This run uses the ASAP7 PDK with modified .lib files. The gates' delay, capacitance and power values were changed, so the results differ from those of the original ASAP7. The other PDK files (.lef, .gds, wire RC) are unchanged.

===== src/rtl/pe_mac_param.sv =====
// pe_mac_param: parametrised systolic MAC PE with operand forwarding, saturation and a drain FIFO
module pe_mac_param #(
  parameter int DATA_WIDTH  = 8,
  parameter int ACC_WIDTH   = 24,
  parameter bit SIGNED      = 1,
  parameter bit SATURATE    = 1,
  parameter int DRAIN_DEPTH = 2
) (
  input  logic                  clk_i,
  input  logic                  rst_i,
  input  logic                  en_i,
  input  logic [DATA_WIDTH-1:0] a_data_i,
  input  logic                  a_valid_i,
  input  logic                  a_last_i,
  input  logic [DATA_WIDTH-1:0] b_data_i,
  input  logic                  b_valid_i,
  input  logic                  b_last_i,
  output logic [DATA_WIDTH-1:0] a_data_o,
  output logic                  a_valid_o,
  output logic                  a_last_o,
  output logic [DATA_WIDTH-1:0] b_data_o,
  output logic                  b_valid_o,
  output logic                  b_last_o,
  output logic [ACC_WIDTH-1:0]  drain_data_o,
  output logic                  drain_ovf_o,
  output logic                  drain_valid_o,
  input  logic                  drain_ready_i,
  output logic                  full_o,
  output logic                  err_o
);
  localparam int PW = DRAIN_DEPTH > 1 ? $clog2(DRAIN_DEPTH) : 1;
  localparam int CW = $clog2(DRAIN_DEPTH + 1);
  localparam int MSB = ACC_WIDTH - 1;
  logic [ACC_WIDTH-1:0]   r_acc;
  logic                   r_fresh;
  logic                   r_ovf;
  logic                   r_err;
  logic [ACC_WIDTH-1:0]   r_mem [DRAIN_DEPTH];
  logic [DRAIN_DEPTH-1:0] r_mem_ovf;
  logic [PW-1:0]          r_wptr;
  logic [PW-1:0]          r_rptr;
  logic [CW-1:0]          r_cnt;
  logic                   w_fire;
  logic                   w_close;
  logic                   w_pop;
  logic                   w_push_ok;
  logic                   w_drop;
  logic                   w_mismatch;
  logic signed [ACC_WIDTH-1:0] w_ext_s;
  logic [ACC_WIDTH-1:0]   w_ext_u;
  logic [ACC_WIDTH-1:0]   w_prod;
  logic [ACC_WIDTH-1:0]   w_base;
  logic [ACC_WIDTH:0]     w_sum;
  logic [ACC_WIDTH-1:0]   w_res;
  logic                   w_ovf;
  logic                   w_tile_ovf;
  always_comb begin
    w_fire        = en_i & a_valid_i & b_valid_i;
    w_close       = w_fire & a_last_i & b_last_i;
    w_mismatch    = w_fire & (a_last_i ^ b_last_i);
    drain_valid_o = r_cnt != '0;
    full_o        = r_cnt == CW'(DRAIN_DEPTH);
    drain_data_o  = r_mem[r_rptr];
    drain_ovf_o   = r_mem_ovf[r_rptr];
    err_o         = r_err;
    w_pop         = drain_valid_o & drain_ready_i;
    w_push_ok     = w_close & (!full_o | w_pop);
    w_drop        = w_close & full_o & !w_pop;
    w_ext_s       = $signed(a_data_i) * $signed(b_data_i);
    w_ext_u       = a_data_i * b_data_i;
    w_prod        = SIGNED ? w_ext_s : w_ext_u;
    w_base        = r_fresh ? '0 : r_acc;
    w_sum         = {1'b0, w_base} + {1'b0, w_prod};
    w_ovf         = SIGNED ? (w_base[MSB] == w_prod[MSB]) & (w_sum[MSB] != w_base[MSB]) : w_sum[ACC_WIDTH];
    // on signed overflow both addends share a sign, so the base sign picks the clamp direction
    w_res         = !(SATURATE && w_ovf) ? w_sum[ACC_WIDTH-1:0] :
                    !SIGNED ? '1 :
                    w_base[MSB] ? {1'b1, {(ACC_WIDTH-1){1'b0}}} : {1'b0, {(ACC_WIDTH-1){1'b1}}};
    w_tile_ovf    = r_ovf | w_ovf;
  end
  always_ff @(posedge clk_i) begin
    if (rst_i) begin
      a_data_o  <= '0;
      a_valid_o <= 1'b0;
      a_last_o  <= 1'b0;
      b_data_o  <= '0;
      b_valid_o <= 1'b0;
      b_last_o  <= 1'b0;
      r_acc     <= '0;
      r_fresh   <= 1'b1;
      r_ovf     <= 1'b0;
      r_err     <= 1'b0;
      r_mem     <= '{default: '0};
      r_mem_ovf <= '0;
      r_wptr    <= '0;
      r_rptr    <= '0;
      r_cnt     <= '0;
    end else begin
      if (en_i) begin
        a_data_o  <= a_data_i;
        a_valid_o <= a_valid_i;
        a_last_o  <= a_last_i;
        b_data_o  <= b_data_i;
        b_valid_o <= b_valid_i;
        b_last_o  <= b_last_i;
      end
      if (w_fire) begin
        r_acc   <= w_res;
        r_fresh <= w_close;
        r_ovf   <= w_close ? 1'b0 : w_tile_ovf;
      end
      if (w_push_ok) begin
        r_mem[r_wptr]     <= w_res;
        r_mem_ovf[r_wptr] <= w_tile_ovf;
        r_wptr            <= r_wptr == PW'(DRAIN_DEPTH - 1) ? '0 : r_wptr + 1'b1;
      end
      if (w_pop) r_rptr <= r_rptr == PW'(DRAIN_DEPTH - 1) ? '0 : r_rptr + 1'b1;
      r_cnt <= r_cnt + CW'(w_push_ok) - CW'(w_pop);
      if (w_drop | w_mismatch) r_err <= 1'b1;
    end
  end
endmodule


===== config.mk =====
export PLATFORM = asap7
export DESIGN_NAME = pe_mac_param
export DESIGN_NICKNAME = d
export VERILOG_FILES = /design/src/rtl/pe_mac_param.sv
export SDC_FILE = /design/constraint.sdc
export NUM_CORES = 1
export LEC_CHECK = 0
export BUFFER_PORTS_ARGS = -buffer_cell BUFx2_ASAP7_75t_R
export CELL_PAD_IN_SITES_DETAIL_PLACEMENT = 1
export CELL_PAD_IN_SITES_GLOBAL_PLACEMENT = 1
export CORE_MARGIN = 1
export CORE_UTILIZATION = 49
export CORNER = TC
export CTS_CLUSTER_DIAMETER = 25
export DETAILED_ROUTE_END_ITERATION = 10
export PLACE_DENSITY_LB_ADDON = 0.1
export SETUP_SLACK_MARGIN = 2.0
export SYNTH_ARGS = -nofsm -noshare
export SYNTH_HDL_FRONTEND = slang
export SYNTH_SLANG_ARGS = --single-unit
export TC_NLDM_LIB_FILES = /design/modified/asap7sc7p5t_AO_RVT_TT_nldm_211120.lib /design/modified/asap7sc7p5t_INVBUF_RVT_TT_nldm_220122.lib /design/modified/asap7sc7p5t_OA_RVT_TT_nldm_211120.lib /design/modified/asap7sc7p5t_SIMPLE_RVT_TT_nldm_211120.lib /design/modified/asap7sc7p5t_SEQ_RVT_TT_nldm_220123.lib

===== constraint.sdc =====
# times in ps, capacitances in fF
create_clock -name clk_i -period 1340 [get_ports clk_i]
set_input_delay 201 -clock clk_i [delete_from_list [all_inputs] [get_ports clk_i]]
set_output_delay 201 -clock clk_i [all_outputs]
set_load 2 [all_outputs]

===== asap7_excerpts/config.mk =====
# Some lines of asap7/config.mk
# The design's config.mk overrides what is set with ?=.
export DONT_USE_CELLS          = *x1p*_ASAP7* *xp*_ASAP7*
export DONT_USE_CELLS          += SDF* ICG*
export IO_PLACER_H             ?= M4
export IO_PLACER_V             ?= M5
export PLACE_DENSITY ?= 0.60
export MIN_ROUTING_LAYER       ?= M2
export MIN_CLK_ROUTING_LAYER   ?= M4
export MAX_ROUTING_LAYER       ?= M7

===== asap7_excerpts/tech.lef =====
# Some lines of asap7/lef/asap7_tech_1x_201209.lef
LAYER M1
  TYPE ROUTING ;
  DIRECTION VERTICAL ;
  PITCH 0.036 ;
  WIDTH 0.018 ;
END M1
LAYER M2
  TYPE ROUTING ;
  DIRECTION HORIZONTAL ;
  WIDTH 0.018 ;
  PITCH 0.045 0.036 ;
END M2
LAYER M3
  TYPE ROUTING ;
  DIRECTION VERTICAL ;
  PITCH 0.036 ;
  WIDTH 0.018 ;
END M3
LAYER M4
  TYPE ROUTING ;
  DIRECTION HORIZONTAL ;
  PITCH 0.048 ;
  WIDTH 0.024 ;
END M4
LAYER M5
  TYPE ROUTING ;
  DIRECTION VERTICAL ;
  PITCH 0.048 ;
  WIDTH 0.024 ;
END M5
LAYER M6
  TYPE ROUTING ;
  DIRECTION HORIZONTAL ;
  PITCH 0.064 ;
  WIDTH 0.032 ;
END M6
LAYER M7
  TYPE ROUTING ;
  DIRECTION VERTICAL ;
  PITCH 0.064 ;
  WIDTH 0.032 ;
  TYPE ROUTING ;
  DIRECTION VERTICAL ;
END M7
# Some lines of asap7/lef/asap7sc7p5t_28_R_1x_220121a.lef
SITE asap7sc7p5t
  CLASS CORE ;
  SIZE 0.054 BY 0.270 ;
END asap7sc7p5t

===== asap7_excerpts/setRC.tcl =====
# Some lines of asap7/setRC.tcl
# kohm/um and fF/um, for estimates until the routed wires are extracted.
set_layer_rc -layer M2 -resistance 4.62311E-02 -capacitance 1.84542E-01
set_layer_rc -layer M3 -resistance 3.63251E-02 -capacitance 1.53955E-01
set_layer_rc -layer M4 -resistance 2.03083E-02 -capacitance 1.89434E-01
set_layer_rc -layer M5 -resistance 1.93005E-02 -capacitance 1.71593E-01
set_layer_rc -layer M6 -resistance 1.18619E-02 -capacitance 1.76146E-01
set_layer_rc -layer M7 -resistance 1.25311E-02 -capacitance 1.47030E-01
set_wire_rc -signal -resistance 3.23151E-02 -capacitance 1.73323E-01
set_wire_rc -clock -resistance 5.13971E-02 -capacitance 1.44549E-01

===== asap7_excerpts/modified/cells.lib =====
/* modified .lib: these are not the original PDK's values */
/* Excerpt of the modified library that the flow read. Cells: for some kinds of gate, the type with
   the most total area after synthesis of the first run. Some cells of the worst setup path after
   synthesis of the first run are included. Some of that path's arcs have their delay table, with
   only the index points near the path's slews and loads. Where several tables fit an arc's edges,
   the slowest sets its delay; tables that set no delay on this path are left out. Further tables
   are examples, with their first few index points only. All files have the units and conditions of
   the first. Other cells, attributes and tables are omitted. */
/* /design/modified/asap7sc7p5t_AO_RVT_TT_nldm_211120.lib (modified) */
library (asap7sc7p5t_AO_RVT_TT_nldm_211120) {
  delay_model : table_lookup;
  capacitive_load_unit (1,ff);
  leakage_power_unit : "1pW";
  time_unit : "1ps";
  voltage_unit : "1V";
  nom_voltage : 0.7;
  lu_table_template (delay_template_7x7_x1) {
    variable_1 : input_net_transition;
    variable_2 : total_output_net_capacitance;
  }
  cell (AO21x1_ASAP7_75t_R) {
    area : 0.08748;
    leakage_power () {
      value : 140.746;
    }
    pin (Y) {
      direction : output;
      function : "(A1 * A2) + (B)";
    }
    pin (A1) {
      direction : input;
      capacitance : 0.628308;
      rise_capacitance : 0.628308;
      fall_capacitance : 0.618651;
    }
    pin (A2) {
      direction : input;
      capacitance : 0.644123;
      rise_capacitance : 0.644123;
      fall_capacitance : 0.643659;
    }
    pin (B) {
      direction : input;
      capacitance : 0.644933;
      rise_capacitance : 0.637896;
      fall_capacitance : 0.644933;
    }
  }
  cell (AO221x1_ASAP7_75t_R) {
    area : 0.1458;
    pin (Y) {
      direction : output;
      function : "(A1 * A2) + (B1 * B2) + (C)";
      timing () {
        related_pin : "B2";
        timing_sense : positive_unate;
        timing_type : combinational;
        when : "(A1 * !A2 * B1 * !C)";
        cell_fall (delay_template_7x7_x1) {
          index_1 ("10, 20, 40");
          index_2 ("0.72, 1.44");
          values ( \
            "26.4292, 29.7372", \
            "29.0531, 32.3663", \
            "34.455, 37.7792" \
          );
        }
      }
    }
    pin (A1) {
      direction : input;
      capacitance : 0.533258;
      rise_capacitance : 0.525361;
      fall_capacitance : 0.533258;
    }
    pin (A2) {
      direction : input;
      capacitance : 0.494495;
      rise_capacitance : 0.491993;
      fall_capacitance : 0.494495;
    }
    pin (B1) {
      direction : input;
      capacitance : 0.585155;
      rise_capacitance : 0.584939;
      fall_capacitance : 0.585155;
    }
    pin (B2) {
      direction : input;
      capacitance : 0.547998;
      rise_capacitance : 0.547998;
      fall_capacitance : 0.541728;
    }
    pin (C) {
      direction : input;
      capacitance : 0.544274;
      rise_capacitance : 0.537035;
      fall_capacitance : 0.544274;
    }
  }
}
/* /design/modified/asap7sc7p5t_INVBUF_RVT_TT_nldm_220122.lib (modified) */
library (asap7sc7p5t_INVBUF_RVT_TT_nldm_211120) {
  lu_table_template (delay_template_7x7_x1) {
    variable_1 : input_net_transition;
    variable_2 : total_output_net_capacitance;
  }
  cell (BUFx2_ASAP7_75t_R) {
    area : 0.0729;
    leakage_power () {
      value : 163.711;
    }
    pin (Y) {
      direction : output;
      function : "A";
    }
    pin (A) {
      direction : input;
      capacitance : 0.507565;
      rise_capacitance : 0.507565;
      fall_capacitance : 0.507518;
    }
  }
  cell (BUFx6f_ASAP7_75t_R) {
    area : 0.1458;
    pin (Y) {
      direction : output;
      function : "A";
      timing () {
        related_pin : "A";
        timing_sense : positive_unate;
        timing_type : combinational;
        cell_rise (delay_template_7x7_x1) {
          index_1 ("10, 20, 40");
          index_2 ("2.88, 5.76, 11.52, 23.04");
          values ( \
            "13.9569, 16.0109, 19.6307, 26.3854", \
            "16.7667, 18.8124, 22.4171, 29.1657", \
            "21.0038, 23.1121, 26.7565, 33.5388" \
          );
        }
      }
    }
    pin (A) {
      direction : input;
      capacitance : 1.14273;
      rise_capacitance : 1.14161;
      fall_capacitance : 1.14273;
    }
  }
  cell (INVx1_ASAP7_75t_R) {
    area : 0.04374;
    leakage_power () {
      value : 59.3442;
    }
    pin (Y) {
      direction : output;
      function : "!A";
      timing () {
        related_pin : "A";
        timing_sense : negative_unate;
        timing_type : combinational;
        cell_fall (delay_template_7x7_x1) {
          index_1 ("40, 80, 160");
          index_2 ("0.72, 1.44, 2.88, 5.76, 11.52");
          values ( \
            "12.0748, 16.2186, 22.3707, 31.8946, 48.8261", \
            "15.7953, 21.5833, 30.2089, 42.8997, 61.9129", \
            "20.4918, 28.4274, 40.3726, 57.9928, 83.8376" \
          );
        }
      }
    }
    pin (A) {
      direction : input;
      capacitance : 0.557935;
      rise_capacitance : 0.557935;
      fall_capacitance : 0.557682;
    }
  }
}
/* /design/modified/asap7sc7p5t_OA_RVT_TT_nldm_211120.lib (modified) */
library (asap7sc7p5t_OA_RVT_TT_nldm_211120) {
  lu_table_template (delay_template_7x7_x1) {
    variable_1 : input_net_transition;
    variable_2 : total_output_net_capacitance;
  }
  cell (OA211x2_ASAP7_75t_R) {
    area : 0.11664;
    leakage_power () {
      value : 251.929;
    }
    pin (Y) {
      direction : output;
      function : "(A1 * B * C) + (A2 * B * C)";
      timing () {
        related_pin : "A2";
        timing_sense : positive_unate;
        timing_type : combinational;
        cell_rise (delay_template_7x7_x1) {
          index_1 ("10, 20");
          index_2 ("1.44, 2.88");
          values ( \
            "21.8243, 25.1759", \
            "24.2924, 27.6692" \
          );
        }
      }
    }
    pin (A1) {
      direction : input;
      capacitance : 0.414878;
      rise_capacitance : 0.410655;
      fall_capacitance : 0.414878;
    }
    pin (A2) {
      direction : input;
      capacitance : 0.439372;
      rise_capacitance : 0.439153;
      fall_capacitance : 0.439372;
    }
    pin (B) {
      direction : input;
      capacitance : 0.33474;
      rise_capacitance : 0.33474;
      fall_capacitance : 0.329417;
    }
    pin (C) {
      direction : input;
      capacitance : 0.343786;
      rise_capacitance : 0.343786;
      fall_capacitance : 0.336478;
    }
  }
}
/* /design/modified/asap7sc7p5t_SIMPLE_RVT_TT_nldm_211120.lib (modified) */
library (asap7sc7p5t_SIMPLE_RVT_TT_nldm_211120) {
  lu_table_template (delay_template_7x7_x1) {
    variable_1 : input_net_transition;
    variable_2 : total_output_net_capacitance;
  }
  power_lut_template (power_template_7x7_x1) {
    variable_1 : input_transition_time;
    variable_2 : total_output_net_capacitance;
  }
  cell (AND2x2_ASAP7_75t_R) {
    area : 0.08748;
    leakage_power () {
      value : 166.262;
    }
    pin (Y) {
      direction : output;
      function : "(A * B)";
      timing () {
        related_pin : "A";
        timing_sense : positive_unate;
        timing_type : combinational;
        cell_fall (delay_template_7x7_x1) {
          index_1 ("20, 40");
          index_2 ("1.44, 2.88, 5.76");
          values ( \
            "21.3525, 23.9665, 28.3991", \
            "26.9306, 29.6198, 34.0961" \
          );
        }
      }
    }
    pin (A) {
      direction : input;
      capacitance : 0.473659;
      rise_capacitance : 0.473659;
      fall_capacitance : 0.460701;
    }
    pin (B) {
      direction : input;
      capacitance : 0.515796;
      rise_capacitance : 0.515504;
      fall_capacitance : 0.515796;
    }
  }
  cell (FAx1_ASAP7_75t_R) {
    area : 0.20412;
    leakage_power () {
      value : 322.527;
    }
    pin (CON) {
      direction : output;
      function : "(!A * !B) + (!A * !CI) + (!B * !CI)";
      internal_power () {
        related_pin : "CI";
        when : "(!A * B)";
        rise_power (power_template_7x7_x1) {
          index_1 ("5, 10");
          index_2 ("0.72, 1.44, 2.88");
          values ( \
            "0.221192, 0.222051, 0.222865", \
            "0.219627, 0.220383, 0.221384" \
          );
        }
      }
    }
    pin (SN) {
      direction : output;
      function : "(A * B * !CI) + (A * !B * CI) + (!A * B * CI) + (!A * !B * !CI)";
      timing () {
        related_pin : "CI";
        timing_sense : positive_unate;
        timing_type : combinational;
        when : "(!A * B)";
        cell_fall (delay_template_7x7_x1) {
          index_1 ("10, 20");
          index_2 ("1.44, 2.88");
          values ( \
            "51.2997, 78.2135", \
            "54.1509, 81.4266" \
          );
        }
      }
    }
    pin (A) {
      direction : input;
      capacitance : 1.75388;
      rise_capacitance : 1.75036;
      fall_capacitance : 1.75388;
    }
    pin (B) {
      direction : input;
      capacitance : 1.91684;
      rise_capacitance : 1.91603;
      fall_capacitance : 1.91684;
    }
    pin (CI) {
      direction : input;
      capacitance : 1.43468;
      rise_capacitance : 1.43261;
      fall_capacitance : 1.43468;
    }
  }
  cell (NAND2x1_ASAP7_75t_R) {
    area : 0.08748;
    leakage_power () {
      value : 120.431;
    }
    pin (Y) {
      direction : output;
      function : "(!A) + (!B)";
      timing () {
        related_pin : "B";
        timing_sense : negative_unate;
        timing_type : combinational;
        cell_rise (delay_template_7x7_x1) {
          index_1 ("20, 40");
          index_2 ("0.72, 1.44");
          values ( \
            "15.5708, 19.6325", \
            "20.7978, 26.3394" \
          );
        }
      }
      internal_power () {
        related_pin : "B";
        rise_power (power_template_7x7_x1) {
          index_1 ("5, 10");
          index_2 ("0.72, 1.44, 2.88");
          values ( \
            "0.254002, 0.264106, 0.27229", \
            "0.24401, 0.251926, 0.261083" \
          );
        }
      }
    }
    pin (A) {
      direction : input;
      capacitance : 0.970379;
      rise_capacitance : 0.970379;
      fall_capacitance : 0.934892;
    }
    pin (B) {
      direction : input;
      capacitance : 0.970524;
      rise_capacitance : 0.969066;
      fall_capacitance : 0.970524;
    }
  }
  cell (NOR2x1_ASAP7_75t_R) {
    area : 0.08748;
    leakage_power () {
      value : 86.9866;
    }
    pin (Y) {
      direction : output;
      function : "(!A * !B)";
      timing () {
        related_pin : "A";
        timing_sense : negative_unate;
        timing_type : combinational;
        cell_rise (delay_template_7x7_x1) {
          index_1 ("5, 10, 20");
          index_2 ("0.72, 1.44, 2.88");
          values ( \
            "12.9146, 16.8187, 24.5098", \
            "15.0069, 18.9418, 26.6729", \
            "18.3289, 22.7074, 30.4799" \
          );
        }
      }
    }
    pin (A) {
      direction : input;
      capacitance : 0.931265;
      rise_capacitance : 0.896281;
      fall_capacitance : 0.931265;
    }
    pin (B) {
      direction : input;
      capacitance : 0.945977;
      rise_capacitance : 0.945977;
      fall_capacitance : 0.94368;
    }
  }
  cell (OR3x1_ASAP7_75t_R) {
    area : 0.08748;
    leakage_power () {
      value : 108.665;
    }
    pin (Y) {
      direction : output;
      function : "(A) + (B) + (C)";
      timing () {
        related_pin : "A";
        timing_sense : positive_unate;
        timing_type : combinational;
        cell_rise (delay_template_7x7_x1) {
          index_1 ("5, 10, 20");
          index_2 ("0.72, 1.44, 2.88");
          values ( \
            "12.1073, 14.8921, 20.1844", \
            "13.6322, 16.4118, 21.7124", \
            "16.2484, 19.0347, 24.3412" \
          );
        }
      }
    }
    pin (A) {
      direction : input;
      capacitance : 0.692066;
      rise_capacitance : 0.692066;
      fall_capacitance : 0.689612;
    }
    pin (B) {
      direction : input;
      capacitance : 0.647083;
      rise_capacitance : 0.633839;
      fall_capacitance : 0.647083;
    }
    pin (C) {
      direction : input;
      capacitance : 0.647417;
      rise_capacitance : 0.632938;
      fall_capacitance : 0.647417;
    }
  }
  cell (XNOR2x2_ASAP7_75t_R) {
    area : 0.16038;
    leakage_power () {
      value : 191.595;
    }
    pin (Y) {
      direction : output;
      function : "(A * B) + (!A * !B)";
    }
    pin (A) {
      direction : input;
      capacitance : 0.855936;
      rise_capacitance : 0.852186;
      fall_capacitance : 0.855936;
    }
    pin (B) {
      direction : input;
      capacitance : 0.827506;
      rise_capacitance : 0.827506;
      fall_capacitance : 0.735478;
    }
  }
  cell (XOR2x2_ASAP7_75t_R) {
    area : 0.16038;
    pin (Y) {
      direction : output;
      function : "(A * !B) + (!A * B)";
      timing () {
        related_pin : "A";
        timing_sense : negative_unate;
        timing_type : combinational;
        when : "B";
        cell_rise (delay_template_7x7_x1) {
          index_1 ("40, 80, 160");
          index_2 ("1.44, 2.88");
          values ( \
            "63.3533, 69.0561", \
            "74.5752, 80.2482", \
            "90.7227, 96.4188" \
          );
        }
      }
    }
    pin (A) {
      direction : input;
      capacitance : 0.810337;
      rise_capacitance : 0.738449;
      fall_capacitance : 0.810337;
    }
    pin (B) {
      direction : input;
      capacitance : 0.855387;
      rise_capacitance : 0.855387;
      fall_capacitance : 0.848617;
    }
  }
}
/* /design/modified/asap7sc7p5t_SEQ_RVT_TT_nldm_220123.lib (modified) */
library (asap7sc7p5t_SEQ_RVT_TT_nldm_220123) {
  lu_table_template (delay_template_7x7) {
    variable_1 : input_net_transition;
    variable_2 : total_output_net_capacitance;
  }
  power_lut_template (passive_power_template_7x1) {
    variable_1 : input_transition_time;
  }
  cell (DFFHQNx1_ASAP7_75t_R) {
    area : 0.2916;
    leakage_power () {
      value : 399.742;
    }
    pin (QN) {
      direction : output;
      function : "IQN";
      timing () {
        related_pin : "CLK";
        timing_sense : non_unate;
        timing_type : rising_edge;
        cell_rise (delay_template_7x7) {
          index_1 ("5, 10");
          index_2 ("0.72, 1.44");
          values ( \
            "55.325, 61.075", \
            "57.3613, 63.1178" \
          );
        }
      }
    }
    pin (CLK) {
      direction : input;
      capacitance : 0.408273;
      rise_capacitance : 0.408042;
      fall_capacitance : 0.408273;
      internal_power () {
        when : "(!D * !QN)";
        fall_power (passive_power_template_7x1) {
          index_1 ("5, 10");
          values ( \
            "0.591052, 0.587517" \
          );
        }
      }
    }
    pin (D) {
      direction : input;
      capacitance : 0.480587;
      rise_capacitance : 0.480587;
      fall_capacitance : 0.477907;
    }
    ff (IQN,IQNN) {
      clocked_on : "CLK";
      next_state : "!D";
    }
  }
}

(results with the modified .lib)
# == Cells and area after synthesis of the first run, for the excerpt's cell types ==
# synth_cells_by_type
lib_cell,n,area_um2
DFFHQNx1,101,29.452
NAND2x1,113,9.885
FAx1,48,9.798
XNOR2x2,51,8.179
OA211x2,64,7.465
INVx1,152,6.648
BUFx2,87,6.342
AND2x2,67,5.861
AO21x1,42,3.674
NOR2x1,36,3.149
BUFx6f,20,2.916
XOR2x2,16,2.566
OR3x1,29,2.537
AO221x1,5,0.729
other types (29),273,31.478
all cells,1104,130.681

# == Worst setup path after synthesis of the first run, arc by arc ==
# Ideal clock, no wire load.
# synth_path_start
kind,input to register
input_arrival_ps,201.0
# synth_path_arcs
lib_cell,pins,edges,input_transition_ps,fanout,output_load_fF,arc_delay_ps,out_arrival_ps
BUFx2,A->Y,fall->fall,0.0,10,5.96,21.6,222.6
NAND2x1,B->Y,fall->rise,20.6,1,0.85,16.5,239.1
XNOR2x2,A->Y,rise->fall,18.7,1,1.43,57.2,296.3
FAx1,CI->SN,fall->fall,18.0,2,1.74,59.3,355.6
XOR2x2,A->Y,fall->rise,43.3,1,1.43,64.2,419.8
FAx1,CI->SN,rise->rise,20.3,5,3.07,79.9,499.7
INVx1,A->Y,rise->fall,93.2,5,3.20,33.4,533.1
AND2x2,A->Y,fall->fall,38.0,2,1.98,27.4,560.5
FAx1,CI->CON,fall->rise,10.7,2,1.63,27.3,587.8
INVx1,A->Y,rise->fall,48.3,1,1.43,17.3,605.1
FAx1,CI->CON,fall->rise,19.1,2,2.38,35.8,640.9
XNOR2x1,A->Y,rise->rise,60.5,1,0.83,49.1,690.0
[... 2 more ...],-,-,-,-,-,-,-
MAJx2,B->Y,fall->fall,11.3,2,1.35,29.9,818.5
AO221x1,C->Y,fall->fall,11.9,2,1.55,32.3,850.7
AO21x1,A1->Y,fall->fall,16.4,2,1.02,22.6,873.3
AO221x1,B2->Y,fall->fall,11.0,1,0.45,25.4,898.7
AO32x1,B2->Y,fall->fall,9.6,3,2.74,35.5,934.3
AO222x2,B1->Y,fall->fall,22.9,2,1.08,41.0,975.3
AO21x2,A1->Y,fall->fall,13.3,6,5.64,32.9,1008.2
NAND2x2,A->Y,fall->rise,23.0,7,4.73,27.5,1035.7
BUFx6f,A->Y,rise->rise,34.7,10,6.08,22.2,1057.9
AO21x2,A1->Y,rise->rise,11.9,3,1.54,20.3,1078.2
OA211x2,A2->Y,rise->rise,11.7,1,1.14,21.6,1099.8
BUFx6f,A->Y,rise->rise,10.6,1,0.48,12.4,1112.2
# synth_capture
t_arrival_ps,1112.2
required_time_ps,1328.0
setup_slack_ps,215.8

(results with the modified .lib)
==> results of run 1 <==
cell usage in the layout, fill, tap and decap left out, types with 23 or more instances in the layout:
| cell | netlist | final |
|---|---|---|
| OA21x2 | 65 | 65 |
| NOR2x1 | 36 | 36 |
| INVx1 | 152 | 152 |
| AND3x1 | 23 | 23 |
| XNOR2x2 | 51 | 51 |
| AO21x1 | 42 | 42 |
| BUFx2 | 87 | 71 |
| NAND2x1 | 113 | 113 |
| OR3x1 | 29 | 29 |
| OR2x2 | 24 | 24 |
| AND2x2 | 67 | 67 |
| OA211x2 | 64 | 64 |
| FAx1 | 48 | 48 |
| DFFHQNx1 | 101 | 100 |
per-stage QoR:
stage	std cells	total power, mW
CTS	1207	0.501
floorplan	1104	0.428
detailed placement	1191	0.452
global route	1207	0.518
global placement	1191	0.450
finish	1207	0.499
final cells by class:
type	instances	share of cell area, %
multi-input cells	742	63.9
flip-flops and latches	101	22.1
inverters	152	4.99
repair buffers	76	4.22
well taps	120	2.63
clock inverters	7	1.40
clock buffers	9	0.690
routing by layer:
metal / part of all wire (%) / vias to the layer above / track usage, %
M7: 0 / - / 0
M6: 0 / 0 / 0
M5: 1.5 / 0 / 1.51
M4: 5.1 / 45 / 1.83
M3: 51 / 284 / 19.7
M2: 42 / 5061 / 22.4
M1: - / 3475 / -
worst max-delay path, delay by kind of cell:
family                   cells  cell delay, ps
AO/OA/AOI/OAI                9             268
AND/OR/NAND/NOR              3              96
XOR/XNOR                     4             248
buffers and inverters        3              85
adder cells (fa/ha/maj)      6             283
power groups by stage:
stage	Clock, mW	Combinational, mW	Sequential [mW]
3_3_place_gp	0	0.347	0.103
2_1_floorplan	0	0.325	0.103
4_1_cts	0.0529	0.349	0.0994
3_5_place_dp	0	0.349	0.103
6_report	0.0519	0.347	0.0994
5_1_grt	0.0554	0.363	0.0996
cell usage after synthesis, types with 2 or more instances:
master,count
XNOR2x1,5
OR2x2,24
MAJx2,17
FAx1,48
AO22x2,8
BUFx3,2
OR3x1,29
OA22x2,3
XNOR2x2,51
OAI21x1,12
AND2x2,67
BUFx6f,20
AOI22x1,2
NAND2x1,113
OA222x2,2
OA31x2,3
AO221x1,5
AOI211x1,4
AND5x1,3
DFFHQNx1,101
XOR2x2,16
AND3x1,23
AOI21x1,15
INVx1,152
OR4x1,11
AND3x2,3
OA211x2,64
AO32x1,17
AO21x1,42
NOR2x1,36
BUFx2,87
AO22x1,11
AO21x2,9
OAI22x1,6
NAND2x2,2
NOR3x1,3
NAND3x1,4
OR5x1,3
AND4x1,13
OA21x2,65
state kept, by name, indices dropped and copies added (netlist names):
signal     flops
a_data_o       8
a_last_o       1
a_valid_o      1
b_data_o       8
b_last_o       1
b_valid_o      1
err_o          1
r_acc         24
r_cnt          2
r_fresh        1
r_mem         48
r_mem_ovf      2
r_ovf          1
r_rptr         1
r_wptr         1
worst paths after layout:
| kind | from | end | slack [ps] | cells past startpoint |
|---|---|---|---|---|
| worst max register to register | r_fresh$_SDFFE_PP1P_ | r_mem[21]$_SDFFE_PP0P_ | 588 | 22 |
| worst min-delay path | r_mem_ovf[1]$_SDFFE_PP0P_ | r_mem_ovf[1]$_SDFFE_PP0P_ | 55 | 1 |
| worst min register to register | r_mem_ovf[1]$_SDFFE_PP0P_ | r_mem_ovf[1]$_SDFFE_PP0P_ | 55 | 1 |
| worst max-delay path | b_data_i[0] | r_mem[21]$_SDFFE_PP0P_ | 195 | 25 |
logic make-up after synthesis:
kind of cell	count (synthesis)	share of synthesized area (%)
buffers and inverters	261	12.3
adder cells (fa/ha/maj)	65	9.20
XOR/XNOR	72	8.89
AND/OR/NAND/NOR	336	23.6
flip-flops	101	22.5
AO/OA/AOI/OAI	269	23.5
==> impl_metrics.py, run 1 <==
metrics = {
    "critical_path": {
        "cp_common_cell": "FAx1",
        "critical_path_class": "input port to flop",
        "required_ps": 1382,
        "cp-start-kind": "input port",
        "end_kind": "flop",
        "worst_path_max_delay_cell": "FAx1",
        "cp.arrival_ps": 1187,
        "critPathMaxFanout": 17,
        "max_stage_delay_ps": 91,
    },
    "sta": {
        "worstMarginPinSlew_ps": 214,
        "finalSetupViolCount": 0,
        "fin_crit_sh_pct": 85.4,
        "rsz0062_at_grt": "false",
        "hold_ws_ps": 54.7,
        "period_minus_slack_ps": 1145,
        "finalHoldViolCount": 0,
        "worst_slack_ps": 195,
        "fin_skew_ps": 7.12,
        "setup_tns_ps": 0,
        "final-max-slew-violation-count": 0,
        "slew-limit-headroom_pct": 33.0,
        "max_freq_mhz": 874,
    },
    "clock_network": {
        "numCtsBuffers": 9,
        "path_clk_slew_ps": 32,
        "cts.sinks": 101,
        "htreeDepth": 3,
        "clk_latency_ps": 60,
        "cts_root_buffer": "BUFx4",
        "postCtsSetupRepairBufs": 0,
        "clockBufferDepth": 2,
        "cts_hold_buffers": 0,
        "cts_tree": "built",
        "cts_resized": 0,
    },
    "floorplanning": {
        "die_height_um": 18.3,
        "core_area_um2": 263,
        "dieWidth_um": 18.3,
        "dieArea_um2": 336,
        "std_cell_rows": 60,
        "start_util_pct": 49.6,
        "io_pins": 72,
    },
    "pwr": {
        "power.switching_mw": 0.190,
        "p_comb_share_pct": 69.7,
        "clockPowerShare_pct": 10.4,
        "p_leak_nw": 153,
        "switching_share_pct": 38.0,
        "irDropWorstVdd_mv": 1.55,
        "p_seq_share_pct": 19.9,
        "power_density_nw_per_um2": 3740,
        "internal_power_mw": 0.309,
    },
    "logic_synthesis": {
        "avgSynthCellArea_um2": 0.118,
        "synth_area_leader_cell": "DFFHQNx1",
        "ys.flop_type": "DFFHQNx1",
        "synth_cell_types": 43,
        "syn_inst": 1104,
        "synth.cell_area_um2": 131,
        "ys.warnings.count": 1,
        "yosysSeqAreaShare_pct": 22.5,
        "synth_area_leaders": "DFFHQNx1 (23%), NAND2x1 (7.6%), FAx1 (7.5%)",
        "synth_top_area_share_pct": 22.5,
        "async_flop_share_pct": 0,
        "synth-seq-cells": 101,
        "synth_fp_nets": 1176,
    },
    "job": {
        "drv_cap": 0,
    },
    "finish": {
        "seq_area_um2": 29.5,
        "nets": 1154,
        "layout-area-overhead-vs-synth_pct": 1.90,
        "fill_cells": 1875,
        "multiInputGateArea_um2": 85.1,
        "fin_area_um2": 133,
        "diodes": 0,
        "final_util_pct": 50.6,
        "final_layout_size_suffix_gt1_share_pct": 39.6,
    },
    "grt": {
        "grt_use_total_pct": 9.39,
        "grt_max_degree": 61,
        "grt_pass1_vias": 8483,
        "overflow": 0,
        "grt_pass1_wl_um": 4200,
    },
    "routing": {
        "dr_wl_m4_um": 133,
        "drt-m2-wl_um": 1100,
        "post_drt_wl_per_cell_um": 2.15,
        "ant_nets": 0,
        "drt_iter0_markers": 219,
        "drc": 0,
        "first_pass_iters": 4,
        "wl_m3_um": 1320,
        "routed_wl_um": 2590,
        "vias": 8865,
        "viasPerCell": 7.34,
    },
    "hold_path": {
        "hp-class": "flop to flop",
    },
    "placement": {
        "hpwl_um": 1980,
        "place_ws_ps": 130,
        "portBuffers": 71,
        "routabilityCongestion": 0.571,
        "placed_area_um2": 130,
    },
    "status": {
        "status": "finished clean",
    },
}
(Power assumes the default switching activity.)
==> run 2, diff against run 1 <==
CTS_BUF_LIST = BUFx4_ASAP7_75t_R BUFx8_ASAP7_75t_R BUFx16f_ASAP7_75t_R   (was default)
PLACE_DENSITY_LB_ADDON = 0.12   (was 0.1)
(results with the modified .lib)
==> run 2 against run 1 <==
  * Worst hold slack better by 0.19 ps
  * Flip-flop and latch count unchanged
  * First-iteration DRC count grew 5.5%
  * Clock power is 3% lower
  * Combinational power barely moved
  * Critical endpoint unchanged
  * Setup slack lost 0.87 ps
  * Global-route usage shrank 0.077 points
  * Die area unchanged
  * Final cell count stayed put
  * Critical path type unchanged
==> impl_metrics.py, run 2 (synthesized netlist as in run 1, its figures left out) <==
metrics = {
    "routing": {
        "ant_nets": 0,
        "wl_m3_um": 1310,
        "viasPerCell": 7.35,
        "dr_wl_m4_um": 141,
        "drt_iter0_markers": 231,
        "post_drt_wl_per_cell_um": 2.14,
        "drt-m2-wl_um": 1090,
        "first_pass_iters": 4,
        "drc": 0,
        "routed_wl_um": 2580,
        "vias": 8877,
    },
    "finish": {
        "final_common_cell": "INVx1",
        "final_util_pct": 50.4,
        "nets": 1154,
        "regMostFlops": "r_mem",
        "layout_common_cells": "INVx1 (152), NAND2x1 (113), DFFHQNx1 (100)",
        "largest_reg_flops": 48,
        "top_regs": "r_mem x48, r_acc x24",
        "layout-area-overhead-vs-synth_pct": 1.61,
        "diodes": 0,
        "final_layout_size_suffix_gt1_share_pct": 39.6,
    },
    "critical_path": {
        "critPathMaxFanout": 17,
        "end_kind": "flop",
        "required_ps": 1381,
        "critical_path_class": "input port to flop",
        "cp-start-kind": "input port",
        "cp.arrival_ps": 1186,
    },
    "clock_network": {
        "cts_tree": "built",
        "postCtsSetupRepairBufs": 0,
        "cts.sinks": 101,
        "clockBufferDepth": 2,
        "cts_resized": 0,
        "htreeDepth": 3,
        "clk_latency_ps": 59,
        "cts_root_buffer": "BUFx4",
        "numCtsBuffers": 9,
        "cts_hold_buffers": 0,
        "path_clk_slew_ps": 32,
    },
    "floorplanning": {
        "std_cell_rows": 60,
        "start_util_pct": 49.6,
        "dieWidth_um": 18.3,
        "die_height_um": 18.3,
        "io_pins": 72,
        "core_area_um2": 263,
        "dieArea_um2": 336,
    },
    "sta": {
        "period_minus_slack_ps": 1146,
        "rsz0062_at_grt": "false",
        "setup_tns_ps": 0,
        "fin_skew_ps": 5.86,
        "slew-limit-headroom_pct": 34.3,
        "fin_crit_sh_pct": 85.5,
        "finalSetupViolCount": 0,
        "finalHoldViolCount": 0,
        "max_freq_mhz": 873,
        "worstMarginPinSlew_ps": 210,
        "final-max-slew-violation-count": 0,
        "hold_ws_ps": 54.9,
    },
    "grt": {
        "grt_pass1_wl_um": 4170,
        "grt_max_degree": 61,
        "grt_use_total_pct": 9.32,
        "overflow": 0,
        "grt_pass1_vias": 8374,
    },
    "pwr": {
        "power.switching_mw": 0.190,
        "p_seq_share_pct": 19.9,
        "clockPowerShare_pct": 10.1,
        "power_density_nw_per_um2": 3750,
        "switching_share_pct": 38.1,
        "p_comb_share_pct": 69.9,
        "irDropWorstVdd_mv": 1.52,
        "p_leak_nw": 153,
        "internal_power_mw": 0.308,
    },
    "job": {
        "drv_cap": 0,
    },
    "placement": {
        "portBuffers": 71,
        "routabilityCongestion": 0.565,
        "hpwl_um": 1990,
    },
    "status": {
        "status": "finished clean",
    },
    "hold_path": {
        "hp-class": "flop to flop",
    },
}
-- run 2: layout make-up --
class / count / area [um2]
fillers: 1882 / 131
multi-input cells: 742 / 85.1
inverters: 152 / 6.65
flip-flops and latches: 101 / 29.5
well taps: 120 / 3.50
clock buffers: 9 / 0.919
clock inverters: 7 / 1.49
repair buffers: 76 / 5.61
-- run 2: path summary, 6_finish.rpt --
path / startpoint / to / slack [ps] / cells past startpoint
setup / recovery: b_data_i[0] / r_mem[21]$_SDFFE_PP0P_ / 194 / 25
hold / removal: r_mem[22]$_SDFFE_PP0P_ / r_mem[22]$_SDFFE_PP0P_ / 55 / 1
setup reg to reg: r_fresh$_SDFFE_PP1P_ / r_mem[21]$_SDFFE_PP0P_ / 587 / 22
hold reg to reg: r_mem[22]$_SDFFE_PP0P_ / r_mem[22]$_SDFFE_PP0P_ / 55 / 1
-- run 2: power groups by stage --
| stage | Combinational [mW] | Sequential, mW | Clock, mW |
|---|---|---|---|
| 2_1_floorplan | 0.325 | 0.103 | 0 |
| 3_3_place_gp | 0.346 | 0.103 | 0 |
| 3_5_place_dp | 0.349 | 0.103 | 0 |
| 4_1_cts | 0.350 | 0.0994 | 0.0515 |
| 5_1_grt | 0.364 | 0.0996 | 0.0537 |
| 6_report | 0.349 | 0.0994 | 0.0506 |
-- run 2: metrics by stage --
| step | power, mW | cells | area (um2) | worst slack, ps |
|---|---|---|---|---|
| final | 0.499 | 1207 | 133 | 194 |
| after CTS | 0.500 | 1207 | 133 | 199 |
| after detailed placement | 0.453 | 1191 | 130 | 132 |
| after global placement | 0.450 | 1191 | 130 | 146 |
| after floorplan | 0.428 | 1104 | 131 | 216 |
| after global routing | 0.518 | 1207 | 133 | 164 |
-- run 2: per-layer routing --
metal / global-route usage [%] / part of all wire [%] / up-vias
M3: 19.8 / 51 / 314
M2: 22.1 / 42 / 5047
M6: 0 / 0 / 0
M4: 1.65 / 5.5 / 40
M7: 0 / 0 / -
M5: 1.44 / 1.5 / 0
M1: - / - / 3476
-- run 2: worst max-delay path, cell delays in order --
cell and delay (ps):
BUFx2 27, NAND2x1 26, XNOR2x2 60, FAx1 61, XOR2x2 69, FAx1 92, INVx1 39, AND2x2 30
FAx1 29, INVx1 18, FAx1 37, XNOR2x1 50, XNOR2x2 68, MAJx2 33, MAJx2 30, AO221x1 33
AO21x1 24, AO221x1 27, AO32x1 37, AO222x2 42, AO21x2 34, OA21x2 23, NAND2x2 41, AOI21x1 31
OAI22x1 17
==> run 3, diff against run 2 <==
--- a/config.mk
+++ b/config.mk
@@ -15,5 +15,5 @@
 export CTS_CLUSTER_DIAMETER = 25
 export DETAILED_ROUTE_END_ITERATION = 10
-export PLACE_DENSITY_LB_ADDON = 0.12
+export PLACE_DENSITY = 0.91
 export SETUP_SLACK_MARGIN = 2.0
 export SYNTH_ARGS = -nofsm -noshare
==> constraint.sdc (replaced) <==
# times in ps, capacitances in fF
create_clock -name clk_i -period 1340 [get_ports clk_i]
set_input_delay 134 -clock clk_i [delete_from_list [all_inputs] [get_ports clk_i]]
set_output_delay 134 -clock clk_i [all_outputs]
set_load 2 [all_outputs]
(results with the modified .lib)
==> run 3 against run 2 <==
  * Global-route usage is 0.085 points higher
  * Maximum frequency is 5.9% higher
  * Sequential share of layout area is 0.056 points higher
  * Critical path type unchanged
  * Critical endpoint unchanged
==> impl_metrics.py, run 3 (synthesized netlist as in run 1, its figures left out) <==
metrics = {
    "status": {
        "status": "finished clean",
    },
    "sta": {
        "slew-limit-headroom_pct": 33.8,
        "fin_crit_sh_pct": 80.8,
        "final-max-slew-violation-count": 0,
        "finalSetupViolCount": 0,
        "setup_tns_ps": 0,
        "max_freq_mhz": 924,
        "rsz0062_at_grt": "false",
        "worstMarginPinSlew_ps": 212,
        "period_minus_slack_ps": 1082,
        "finalHoldViolCount": 0,
        "worst_slack_ps": 258,
        "fin_skew_ps": 6.76,
    },
    "clock_network": {
        "cts_resized": 0,
        "numCtsBuffers": 9,
        "clockBufferDepth": 2,
        "clk_latency_ps": 59,
        "path_clk_slew_ps": 25,
        "postCtsSetupRepairBufs": 0,
        "cts.sinks": 101,
        "cts_hold_buffers": 0,
        "htreeDepth": 3,
        "cts_root_buffer": "BUFx4",
        "cts_tree": "built",
    },
    "finish": {
        "diodes": 0,
        "layout_common_cells": "INVx1 (152), NAND2x1 (113), DFFHQNx1 (100)",
        "regMostFlops": "r_mem",
        "final_layout_size_suffix_gt1_share_pct": 39.6,
        "final_common_cell": "INVx1",
        "largest_reg_flops": 48,
        "top_regs": "r_mem x48, r_acc x24",
        "stdcell_count": 1207,
        "layout-area-overhead-vs-synth_pct": 1.35,
        "nets": 1154,
    },
    "floorplanning": {
        "dieWidth_um": 18.3,
        "die_height_um": 18.3,
        "core_area_um2": 263,
        "io_pins": 72,
        "std_cell_rows": 60,
        "dieArea_um2": 336,
        "start_util_pct": 49.6,
    },
    "routing": {
        "drt_iter0_markers": 211,
        "first_pass_iters": 4,
        "drc": 0,
        "ant_nets": 0,
        "post_drt_wl_per_cell_um": 2.15,
        "vias": 8933,
        "routed_wl_um": 2600,
        "viasPerCell": 7.40,
    },
    "critical_path": {
        "max_stage_delay_ps": 87,
        "worst_path_max_delay_cell": "FAx1",
        "reg2reg_depth": 24,
        "cp-start-kind": "input port",
        "critical_path_class": "input port to flop",
        "end_kind": "flop",
        "cp_common_cell": "FAx1",
        "required_ps": 1379,
        "critPathMaxFanout": 17,
        "cp.arrival_ps": 1122,
    },
    "hold_path": {
        "hold_depth": 1,
        "hp-class": "flop to flop",
    },
    "job": {
        "drv_cap": 0,
    },
    "grt": {
        "grt_pass1_vias": 8678,
        "overflow": 0,
        "grt_use_total_pct": 9.40,
        "grt_max_degree": 61,
        "grt_pass1_wl_um": 4250,
    },
    "pwr": {
        "power_density_nw_per_um2": 3750,
        "irDropWorstVdd_mv": 1.66,
        "p_leak_nw": 152,
    },
    "placement": {
        "routabilityCongestion": 0.587,
        "dpl.cell_count": 1191,
        "place_ws_ps": 201,
        "portBuffers": 71,
        "hpwl_um": 2010,
    },
}
## run 3: metal layers
metal | vias to the layer above | routed length [um] | GRT usage [%]
M7 | - | 0 | 0
M6 | 0 | 0 | 0
M5 | 0 | 28 | 1.26
M4 | 33 | 204 | 1.79
M3 | 406 | 1340 | 20.0
M2 | 5019 | 1030 | 22.4
M1 | 3475 | - | -
## run 3: area by class of cell
cell class	instances	area (um2)
clock buffer	10	1.02
clock inverter	6	1.05
fill	1836	131
inverter	152	6.65
multi-input combinational	742	85.1
sequential	101	29.5
tap	120	3.50
timing repair buffer	76	5.61
## run 3: path summary, 6_finish.rpt
| kind | startpoint | end | slack (ps) |
|---|---|---|---|
| setup / recovery | b_data_i[0] | r_mem[21]$_SDFFE_PP0P_ | 258 |
| hold / removal | r_mem[22]$_SDFFE_PP0P_ | r_mem[22]$_SDFFE_PP0P_ | 55 |
| setup reg to reg | r_fresh$_SDFFE_PP1P_ | r_mem[21]$_SDFFE_PP0P_ | 555 |
| hold reg to reg | r_mem[22]$_SDFFE_PP0P_ | r_mem[22]$_SDFFE_PP0P_ | 55 |
## run 3: stage by stage
step                      area [um2]  util, %  hold slack (ps)  power [mW]
final                            132     50.3             55.4       0.496
after global routing             132     50.3             57.8       0.514
after global placement           130     49.5             55.6       0.447
after floorplan                  131        -             54.1       0.428
after detailed placement         130     49.5             56.5       0.453
after CTS                        132     50.3             56.0       0.497
## run 3: where the power goes
part / leakage (nW) / internal [mW] / switching [mW]
Clock: 2.34 / 0.0166 / 0.0309
Combinational: 111 / 0.195 / 0.154
Sequential: 39.0 / 0.0966 / 0.00301
## run 3: worst max-delay path, delay by kind of cell
kind	cells	cell delay [ps]
buffers and inverters	3	82
and+or+nand+nor	3	96
adders and majority gates	6	282
xor gates and xnor gates	4	249
AOI/OAI and AO/OA	9	270
